==> config.mk <==
export PLATFORM = asap7
export DESIGN_NAME = branch_pc_unit
export DESIGN_NICKNAME = d
export VERILOG_FILES = /design/src/rtl/branch_pc_unit.sv
export SDC_FILE = /design/constraint.sdc
export NUM_CORES = 1
export LEC_CHECK = 0
export ABC_AREA = 1
export BUFFER_PORTS_ARGS = -buffer_cell BUFx4_ASAP7_75t_R
export CAP_MARGIN = 20
export CORE_MARGIN = 1.5
export CORE_UTILIZATION = 30
export CORNER = BC
export CTS_CLUSTER_DIAMETER = 50
export DETAILED_ROUTE_END_ITERATION = 8
export PLACE_DENSITY_LB_ADDON = 0.2
export SETUP_SLACK_MARGIN = 20.0
export SYNTH_ARGS = -nofsm -noshare
export SYNTH_HDL_FRONTEND = slang
export SYNTH_SLANG_ARGS = --single-unit
==> constraint.sdc <==
# times in ps, capacitances in fF
create_clock -name Clk -period 220 [get_ports Clk]
set_clock_uncertainty 5 [all_clocks]
set_input_delay 44 -clock Clk [delete_from_list [all_inputs] [get_ports Clk]]
set_output_delay 44 -clock Clk [all_outputs]
set_load 2 [all_outputs]
==> src/rtl/branch_pc_unit.sv <==
// PC sequencer and ALU flag register with start/run/halt control.
// Optional BRANCH_LUT_EN: taken branches jump to an absolute target from a 16-entry LUT.
module branch_pc_unit #(
   parameter int PC_W = 10
) (
   input  logic            Clk,
   input  logic            Reset_n,
   input  logic            Start,
   input  logic [PC_W-1:0] StartAddr,
   input  logic            Halt,
   input  logic            FlagWr,
   input  logic            ZeroIn,
   input  logic            LTIn,
   input  logic [1:0]      BrOp,
   input  logic [7:0]      Offset,
   input  logic            LutWr,
   input  logic [3:0]      LutAddr,
   input  logic [PC_W-1:0] LutData,
   output logic [PC_W-1:0] PC,
   output logic            ZeroFlag,
   output logic            LTFlag,
   output logic            Taken,
   output logic            Running,
   output logic            Done
);

   typedef enum logic [1:0] {
      IDLE = 2'd0,
      RUN  = 2'd1,
      HALT = 2'd2
   } state_t;

   state_t          state;
   logic            take;
   logic [PC_W-1:0] target;

   // Decision uses the stored flags, so a coincident FlagWr cannot affect it.
   always_comb begin
      take = 1'b0;
      unique case (BrOp)
         2'b01:   take = ZeroFlag;
         2'b10:   take = LTFlag;
         2'b11:   take = 1'b1;
         default: take = 1'b0;
      endcase
   end

`ifdef BRANCH_LUT_EN
   logic [PC_W-1:0] lut [16];
   logic            unused_off;

   always_ff @(posedge Clk or negedge Reset_n) begin
      if (!Reset_n) begin
         for (int i = 0; i < 16; i++) lut[i] <= '0;
      end else if (LutWr) begin
         lut[LutAddr] <= LutData;
      end
   end

   assign target     = lut[Offset[3:0]];
   assign unused_off = ^Offset[7:4];
`else
   logic unused_lut;

   assign target     = PC + PC_W'($signed(Offset));
   assign unused_lut = ^{LutWr, LutAddr, LutData};
`endif

   always_ff @(posedge Clk or negedge Reset_n) begin
      if (!Reset_n) begin
         state    <= IDLE;
         PC       <= '0;
         ZeroFlag <= 1'b0;
         LTFlag   <= 1'b0;
         Taken    <= 1'b0;
         Running  <= 1'b0;
         Done     <= 1'b0;
      end else begin
         Taken <= 1'b0;
         if (FlagWr) begin
            ZeroFlag <= ZeroIn;
            LTFlag   <= LTIn;
         end
         unique case (state)
            IDLE, HALT: begin
               if (Start) begin
                  state   <= RUN;
                  PC      <= StartAddr;
                  Running <= 1'b1;
                  Done    <= 1'b0;
               end
            end
            RUN: begin
               if (Halt) begin
                  state   <= HALT;
                  Running <= 1'b0;
                  Done    <= 1'b1;
               end else begin
                  PC    <= take ? target : PC + PC_W'(1);
                  Taken <= take;
               end
            end
            default: begin
               state   <= IDLE;
               Running <= 1'b0;
               Done    <= 1'b0;
            end
         endcase
      end
   end

endmodule

==> results of run 1 <==
==> registers in the layout, indices dropped and copies added, names as in the netlist <==
signal    cells
Running       1
Done          1
Taken         1
PC           10
ZeroFlag      1
LTFlag        1
==> power by group through the flow <==
stage,Clock (W),Sequential (W),Combinational (W)
6_report,0.0000888,0.000189,0.000700
5_1_grt,0.0000945,0.000192,0.000736
4_1_cts,0.0000910,0.000189,0.000707
3_5_place_dp,0,0.000192,0.000699
3_3_place_gp,0,0.000192,0.000697
2_1_floorplan,0,0.000189,0.000483
==> stage by stage <==
stage	area, um^2	TNS, ps	instances
6_report	31.9	-121	341
5_1_grt	31.9	-204	341
4_1_cts	31.8	-119	340
3_5_place_dp	31.2	-181	335
3_3_place_gp	31.2	-176	335
2_1_floorplan	22.4	-99.1	202
==> kinds of logic after synthesis <==
kind of cell	Yosys count
xor gates and xnor gates	7
adders and majority gates	1
other	1
buffers and inverters	44
AOI/OAI and AO/OA	65
DFF	15
and+or+nand+nor	55
==> worst max-delay path by stage <==
stage,start,endpoint,cells after the start
2_1_floorplan,LTFlag$_DFFE_PN0P_,PC[6]$_DFFE_PN0P_,12
3_3_place_gp,BrOp[0],PC[5]$_DFFE_PN0P_,12
3_5_place_dp,BrOp[0],PC[8]$_DFFE_PN0P_,13
4_1_cts,ZeroFlag$_DFFE_PN0P_,PC[6]$_DFFE_PN0P_,12
5_1_grt,LTFlag$_DFFE_PN0P_,PC[5]$_DFFE_PN0P_,11
6_report,LTFlag$_DFFE_PN0P_,PC[5]$_DFFE_PN0P_,11
==> repair_timing <==
action | in CTS | in global routing
setup buffers | 1 | 1
gates resized for setup | 1 | 0
setup endpoints to repair | 9 | 9
pin swaps | 12 | 5
==> placed cells by master, fill, tap and decap left out, types with 5 or more instances in the layout <==
cell / Yosys / layout
DFFASRHQNx1_ASAP7_75t_R: 15 / 15
INVx1_ASAP7_75t_R: 37 / 36
AND2x2_ASAP7_75t_R: 5 / 5
TIEHIx1_ASAP7_75t_R: 1 / 15
AO21x1_ASAP7_75t_R: 11 / 11
AOI21x1_ASAP7_75t_R: 13 / 13
XOR2x2_ASAP7_75t_R: 6 / 6
OA21x2_ASAP7_75t_R: 10 / 10
NAND2x2_ASAP7_75t_R: 5 / 5
NOR2x1_ASAP7_75t_R: 13 / 13
AND3x1_ASAP7_75t_R: 7 / 7
BUFx4_ASAP7_75t_R: 0 / 41
NAND2x1_ASAP7_75t_R: 18 / 18
BUFx3_ASAP7_75t_R: 0 / 32
OAI21x1_ASAP7_75t_R: 25 / 25
==> layout make-up <==
| cell class | count | area share (%) |
|---|---|---|
| Multi-Input combinational cell | 128 | 43.7 |
| Timing Repair Buffer | 76 | 23.3 |
| Sequential cell | 15 | 17.8 |
| Inverter | 41 | 5.99 |
| Tap cell | 62 | 5.67 |
| Tie cell | 15 | 2.06 |
| Clock buffer | 4 | 1.42 |
==> layer usage <==
| layer | up-vias | routed length (um) | global-route usage [%] |
|---|---|---|---|
| M7 | - | 0 | 0 |
| M6 | 0 | 0 | 0 |
| M5 | 0 | 27 | 1.75 |
| M4 | 29 | 37 | 1.55 |
| M3 | 77 | 239 | 9.73 |
| M2 | 1000 | 200 | 10.8 |
| M1 | 763 | - | - |
==> worst max-delay path, delay by kind of cell, from the launching register on <==
kind,cells,cell delay [ps]
compound gates,6,84
xor+xnor,1,27
buf+inv,2,37
flops,1,59
simple gates,2,16
==> load_flow_metrics.sql, run 1 <==
INSERT INTO impl_metrics (metric_group, metric, value, unit) VALUES
('outcome', 'status', 'finished, violations left', ''),
('outcome', 'failing_checks', 'setup timing', ''),
('clocking', 'cts.sinks', '15', ''),
('clocking', 'clk_pin_slew', '24', 'ps'),
('power_and_ir_drop', 'power.switching_fraction', '43.8', '%'),
('logic_synthesis', 'ys_async_sr_fraction', '100', '%'),
('critical_path', 'crit_path_top_delay_cell', 'DFFASRHQNx1_ASAP7_75t_R', ''),
('timing', 'slew_headroom', '80.1', '%'),
('route', 'viasPerCell', '5.48', ''),
('timing', 'period_minus_slack', '243', 'ps'),
('logic_synthesis', 'postSynthAreaPerCell', '0.116', 'um^2'),
('logic_synthesis', 'synth.cells.most_frequent', 'INVx1_ASAP7_75t_R, OAI21x1_ASAP7_75t_R, NAND2x1_ASAP7_75t_R, DFFASRHQNx1_ASAP7_75t_R', ''),
('logic_synthesis', 'postSynth.topFlopCell', 'DFFASRHQNx1_ASAP7_75t_R', ''),
('cells_and_area', 'antennaDiodeCount', '0', ''),
('logic_synthesis', 'synth_seq_cells', '15', ''),
('cells_and_area', 'utilization', '44.9', '%'),
('die', 'initial_core_util', '30.7', '%'),
('timing', 'final_max_tran_viols', '0', ''),
('clocking', 'cts_root_buffer', 'BUFx2_ASAP7_75t_R', ''),
('timing', 'max_freq', '4.12', 'GHz'),
('clocking', 'clkLatencyLatePin', '34', 'ps'),
('power_and_ir_drop', 'intPower', '0.000550', 'W'),
('global_route', 'grt_first_pass_wirelength', '855', 'um'),
('route', 'drc_errors', '0', ''),
('global_route', 'grt_remaining_overflow', '0', ''),
('clocking', 'cts_buffers', '3', ''),
('cells_and_area', 'nFillCells', '426', ''),
('global_route', 'gr-usage-all-layers', '4.89', '%'),
('timing', 'finalHoldViolCount', '0', ''),
('logic_synthesis', 'synth_sequential_area_ratio', '26.1', '%'),
('logic_synthesis', 'synth_comb_area_leader', 'compound AO/OA/AOI/OAI gates', ''),
('cells_and_area', 'register_area', '5.69', 'um^2'),
('critical_path', 'regToRegSetupSlack', '-23', 'ps'),
('critical_path', 'number_of_cell_instances_on_the_worst_register_to_register_path', '11', ''),
('critical_path', 'cp.arrival', '259', 'ps'),
('power_and_ir_drop', 'maximum_vdd_drop', '0.00649', 'V'),
('clocking', 'holdBufCountCts', '0', ''),
('die', 'core_area', '71.0', 'um^2'),
('timing', 'fin_ws', '-22.6', 'ps'),
('die', 'placementRows', '31', ''),
('logic_synthesis', 'yosysTopAreaCellShare', '26.1', '%'),
('logic_synthesis', 'synth_top_cell_by_area', 'DFFASRHQNx1_ASAP7_75t_R', ''),
('power_and_ir_drop', 'p_leak', '18.2', 'nW'),
('route', 'wirelength', '504', 'um'),
('logic_synthesis', 'synthXorXnorAreaFrac', '5.15', '%'),
('logic_synthesis', 'syn-instance-count', '188', ''),
('timing', 'rsz_0062_raised_after_global_routing', 'yes', ''),
('critical_path', 'maximum_single_stage_delay_on_the_critical_path', '59', 'ps'),
('critical_path', 'worstReg2RegEnd', 'PC[5]$_DFFE_PN0P_', ''),
('clocking', 'clock_path_buffers', '2', ''),
('critical_path', 'rr_startpoint', 'LTFlag$_DFFE_PN0P_', ''),
('logic_synthesis', 'synthAdderAreaFrac', '0.937', '%'),
('timing', 'fin_hold_ws', '4.78', 'ps'),
('power_and_ir_drop', 'p_comb_share', '71.6', '%'),
('global_route', 'grt_max_degree', '16', ''),
('logic_synthesis', 'netlist_top_cells_area', 'DFFASRHQNx1_ASAP7_75t_R, OAI21x1_ASAP7_75t_R, INVx1_ASAP7_75t_R, NAND2x1_ASAP7_75t_R, AOI21x1_ASAP7_75t_R', ''),
('cells_and_area', 'multiInputGateArea', '13.9', 'um^2'),
('critical_path', 'cp_common_cell', 'OAI21x1_ASAP7_75t_R', ''),
('timing', 'post-route-period-util', '110', '%'),
('logic_synthesis', 'synth.most_common_cell', 'INVx1_ASAP7_75t_R', ''),
('timing', 'setup-violations-final', '8', ''),
('die', 'die-width', '11.5', 'um'),
('place', 'pre_cts_ws', '-28.1', 'ps'),
('timing', 'worst-slew-pin-transition', '63.7', 'ps'),
('route', 'routed_wire_length_per_instance', '1.48', 'um'),
('route', 'antenna_left', '0', ''),
('place', 'detailedPlacementHpwl', '434', 'um'),
('critical_path', 'worst_setup_path_start_kind', 'register', ''),
('critical_path', 'cp_max_fo', '4', ''),
('route', 'drt_first_iter_violations', '25', ''),
('clocking', 'tritoncts', 'built', '');
Note: power is estimated with default switching activity, not from simulation.
==> run 2, diff against run 1 <==
--- a/config.mk
+++ b/config.mk
@@ -6,8 +6,10 @@
 export NUM_CORES = 1
 export LEC_CHECK = 0
 export ABC_AREA = 1
+export ABC_CLOCK_PERIOD_IN_PS = 210
 export BUFFER_PORTS_ARGS = -buffer_cell BUFx4_ASAP7_75t_R
 export CAP_MARGIN = 20
+export CORE_ASPECT_RATIO = 0.6
 export CORE_MARGIN = 1.5
 export CORE_UTILIZATION = 30
 export CORNER = BC
==> constraint.sdc (replaced) <==
# times in ps, capacitances in fF
create_clock -name Clk -period 210 [get_ports Clk]
set_clock_uncertainty 5 [all_clocks]
set_input_delay 42 -clock Clk [delete_from_list [all_inputs] [get_ports Clk]]
set_output_delay 42 -clock Clk [all_outputs]
set_load 2 [all_outputs]
==> run 2 against run 1 <==
The flow still finishes with violations (setup timing); die area rose by 1.3%; hold slack improved by 6.5 ps; setup slack got worse by 5.4 ps; routed wire length grew 5.8%; sequential power up 3%; total power up 5.9%; final cell count fell by 3.5%; design area decreased by 0.78%; non-clock buffer count rose by 2; clock power shrank 8.3%; sequential share of layout area up 0.14 points; first-iteration DRC count up 56%.
==> load_flow_metrics.sql, run 2 (same netlist as run 1, synthesis figures left out) <==
INSERT INTO impl_metrics (metric_group, metric, value, unit) VALUES
('outcome', 'status', 'finished, violations left', ''),
('outcome', 'failing_checks', 'setup timing', ''),
('timing', 'fin_setup_tns', '-178', 'ps'),
('global_route', 'globalRoutem2Util', '13.1', '%'),
('cells_and_area', 'flip_flop_count_of_the_largest_register_all_copies_and_words_added', '10', ''),
('critical_path', 'path_class', 'register to register', ''),
('cells_and_area', 'leading_cell_type_in_the_layout_fill_and_taps_excluded', 'BUFx4_ASAP7_75t_R', ''),
('timing', 'worst-slew-pin-transition', '48.8', 'ps'),
('route', 'drt_first_iter_violations', '39', ''),
('clocking', 'clkLatencyLatePin', '39', 'ps'),
('timing', 'final_max_tran_viols', '0', ''),
('cells_and_area', 'layout.cells.most_common_list', 'BUFx4_ASAP7_75t_R, INVx1_ASAP7_75t_R, BUFx3_ASAP7_75t_R', ''),
('global_route', 'grt_util_m4', '2.44', '%'),
('power_and_ir_drop', 'p_leak', '18.2', 'nW'),
('cells_and_area', 'drive_above_1_share', '43.8', '%'),
('cells_and_area', 'final_net_count', '325', ''),
('hold_path', 'worstHoldPathType', 'primary input to asynchronous set/reset pin', ''),
('timing', 'slew_headroom', '84.8', '%'),
('global_route', 'via_count_of_the_first_global_routing_pass', '1724', ''),
('cells_and_area', 'nFillCells', '418', ''),
('critical_path', 'crit_chain', 'NAND2x1 > OAI21x1 > BUFx3 > OR3x2 > NAND2x2 > NOR2x1 > NAND2x1 > OAI21x1 > OAI21x1 > OAI21x1 > NAND2x1', ''),
('critical_path', 'critical_path_required', '231', 'ps'),
('timing', 'finalHoldViolCount', '0', ''),
('clocking', 'clk_pin_slew', '16', 'ps'),
('route', 'drt_pre_antenna_iters', '2', ''),
('critical_path', 'cp.arrival', '259', 'ps'),
('route', 'detailroute.via_count', '1867', ''),
('global_route', 'grt_max_degree', '16', ''),
('timing', 'post-route-period-util', '113', '%'),
('critical_path', 'cp_common_cell', 'OAI21x1_ASAP7_75t_R', ''),
('critical_path', 'path_buf_inv', '1', ''),
('die', 'chipHeight', '9.60', 'um'),
('critical_path', 'maximum_single_stage_delay_on_the_critical_path', '55', 'ps'),
('place', 'placed_area', '30.8', 'um^2'),
('die', 'die_area', '134', 'um^2'),
('clocking', 'ctsHtreeMaxLevel', '1', ''),
('power_and_ir_drop', 'maximum_vdd_drop', '0.0105', 'V'),
('timing', 'fin_ws', '-28.0', 'ps'),
('timing', 'fin_hold_ws', '11.3', 'ps'),
('cells_and_area', 'antennaDiodeCount', '0', ''),
('timing', 'max_freq', '4.20', 'GHz'),
('die', 'initial_core_util', '30.7', '%'),
('global_route', 'grt_remaining_overflow', '0', ''),
('global_route', 'grt_first_pass_wirelength', '851', 'um'),
('flow_run', 'max_cap_viols', '0', ''),
('timing', 'period_minus_slack', '238', 'ps'),
('route', 'viasPerCell', '5.67', ''),
('route', 'routed_wire_length_per_instance', '1.62', 'um'),
('cells_and_area', 'max_flop_register', 'PC', ''),
('global_route', 'globalRoute.busiestLayer', 'M2', ''),
('clocking', 'clock_path_buffers', '2', ''),
('die', 'placementRows', '24', ''),
('place', 'detailedPlacementHpwl', '455', 'um'),
('cells_and_area', 'post-route-cell-area', '31.6', 'um^2'),
('die', 'design.portCount', '57', ''),
('clocking', 'cts.sinks', '15', ''),
('power_and_ir_drop', 'power.density_cell_area', '32700', 'nW/um^2'),
('critical_path', 'worst_setup_path_start_kind', 'register', ''),
('clocking', 'tritoncts', 'built', ''),
('critical_path', 'cp_max_fo', '3', ''),
('critical_path', 'crit_path_top_delay_cell', 'DFFASRHQNx1_ASAP7_75t_R', ''),
('place', 'gp_congestion', '0.493', ''),
('critical_path', 'cp_top_family', 'simple AND/OR/NAND/NOR gates', ''),
('route', 'antenna_left', '0', ''),
('timing', 'rsz_0062_raised_after_global_routing', 'yes', ''),
('global_route', 'gr-usage-all-layers', '5.06', '%'),
('route', 'drc_errors', '0', ''),
('clocking', 'cts_buffers', '3', ''),
('place', 'numPortBuffers', '41', ''),
('route', 'wirelength', '533', 'um'),
('cells_and_area', 'flow.area_growth_from_synthesis', '45.2', '%'),
('global_route', 'groute.layer.m3.usage', '8.07', '%'),
('critical_path', 'worstSetupEndpointType', 'register', ''),
('clocking', 'cts_root_buffer', 'BUFx4_ASAP7_75t_R', ''),
('die', 'die-width', '14', 'um'),
('timing', 'setup-violations-final', '9', ''),
('die', 'core_area', '71.0', 'um^2');
[run 2: power by group]
group	switching, W	internal [W]
clock network	0.0000441	0.0000373
registers	0.0000367	0.000159
logic	0.000381	0.000377
[run 2: final timing paths]
| kind | slack (ps) | cells after the start | to | start |
|---|---|---|---|---|
| setup / recovery | -28 | 11 | PC[9]$_DFFE_PN0P_ | LTFlag$_DFFE_PN0P_ |
| hold / removal | 11 | 2 | PC[5]$_DFFE_PN0P_ | Reset_n |
| setup reg to reg | -28 | 11 | PC[9]$_DFFE_PN0P_ | LTFlag$_DFFE_PN0P_ |
| hold reg to reg | 37 | 1 | PC[5]$_DFFE_PN0P_ | PC[5]$_DFFE_PN0P_ |
| max in group asynchronous | 176 | 2 | LTFlag$_DFFE_PN0P_ | Reset_n |
| min in group Clk | 15 | 2 | Done$_DFFE_PN0P_ | Halt |
[run 2: layer usage]
metal | vias to the layer above | wire length [um]
M3 | 80 | 207
M1 | 767 | -
M7 | - | 0
M5 | 0 | 21
M2 | 996 | 260
M4 | 24 | 44
M6 | 0 | 0
[run 2: layout make-up]
cell class	count	area [um^2]	share of cell area, %
well taps	48	1.40	4.43
multi-input cells	128	14.1	44.4
repair buffers	78	7.52	23.8
clock buffers	3	0.306	0.968
flip-flops and latches	15	5.69	18.0
clock inverters	1	0.0875	0.277
tie cells	15	0.656	2.07
inverters	41	1.91	6.04
[run 2: stage by stage]
stage / total power [W] / worst slack (ps) / util, % / cells
3_5_place_dp: 0.000944 / -39.2 / 43.3 / 321
4_1_cts: 0.00103 / -27.8 / 44.1 / 326
3_3_place_gp: 0.000941 / -38.9 / 43.3 / 321
6_report: 0.00104 / -28.0 / 44.5 / 329
5_1_grt: 0.00108 / -39.9 / 44.5 / 329
2_1_floorplan: 0.000704 / -37.3 / - / 202
[run 2: what timing repair did]
action	in CTS	in global routing
endpoints found under the setup margin	9	9
endpoints found under the hold margin	0	2
pin swaps	6	7
hold buffers	0	1
gates resized for setup	1	2
setup buffers	1	2
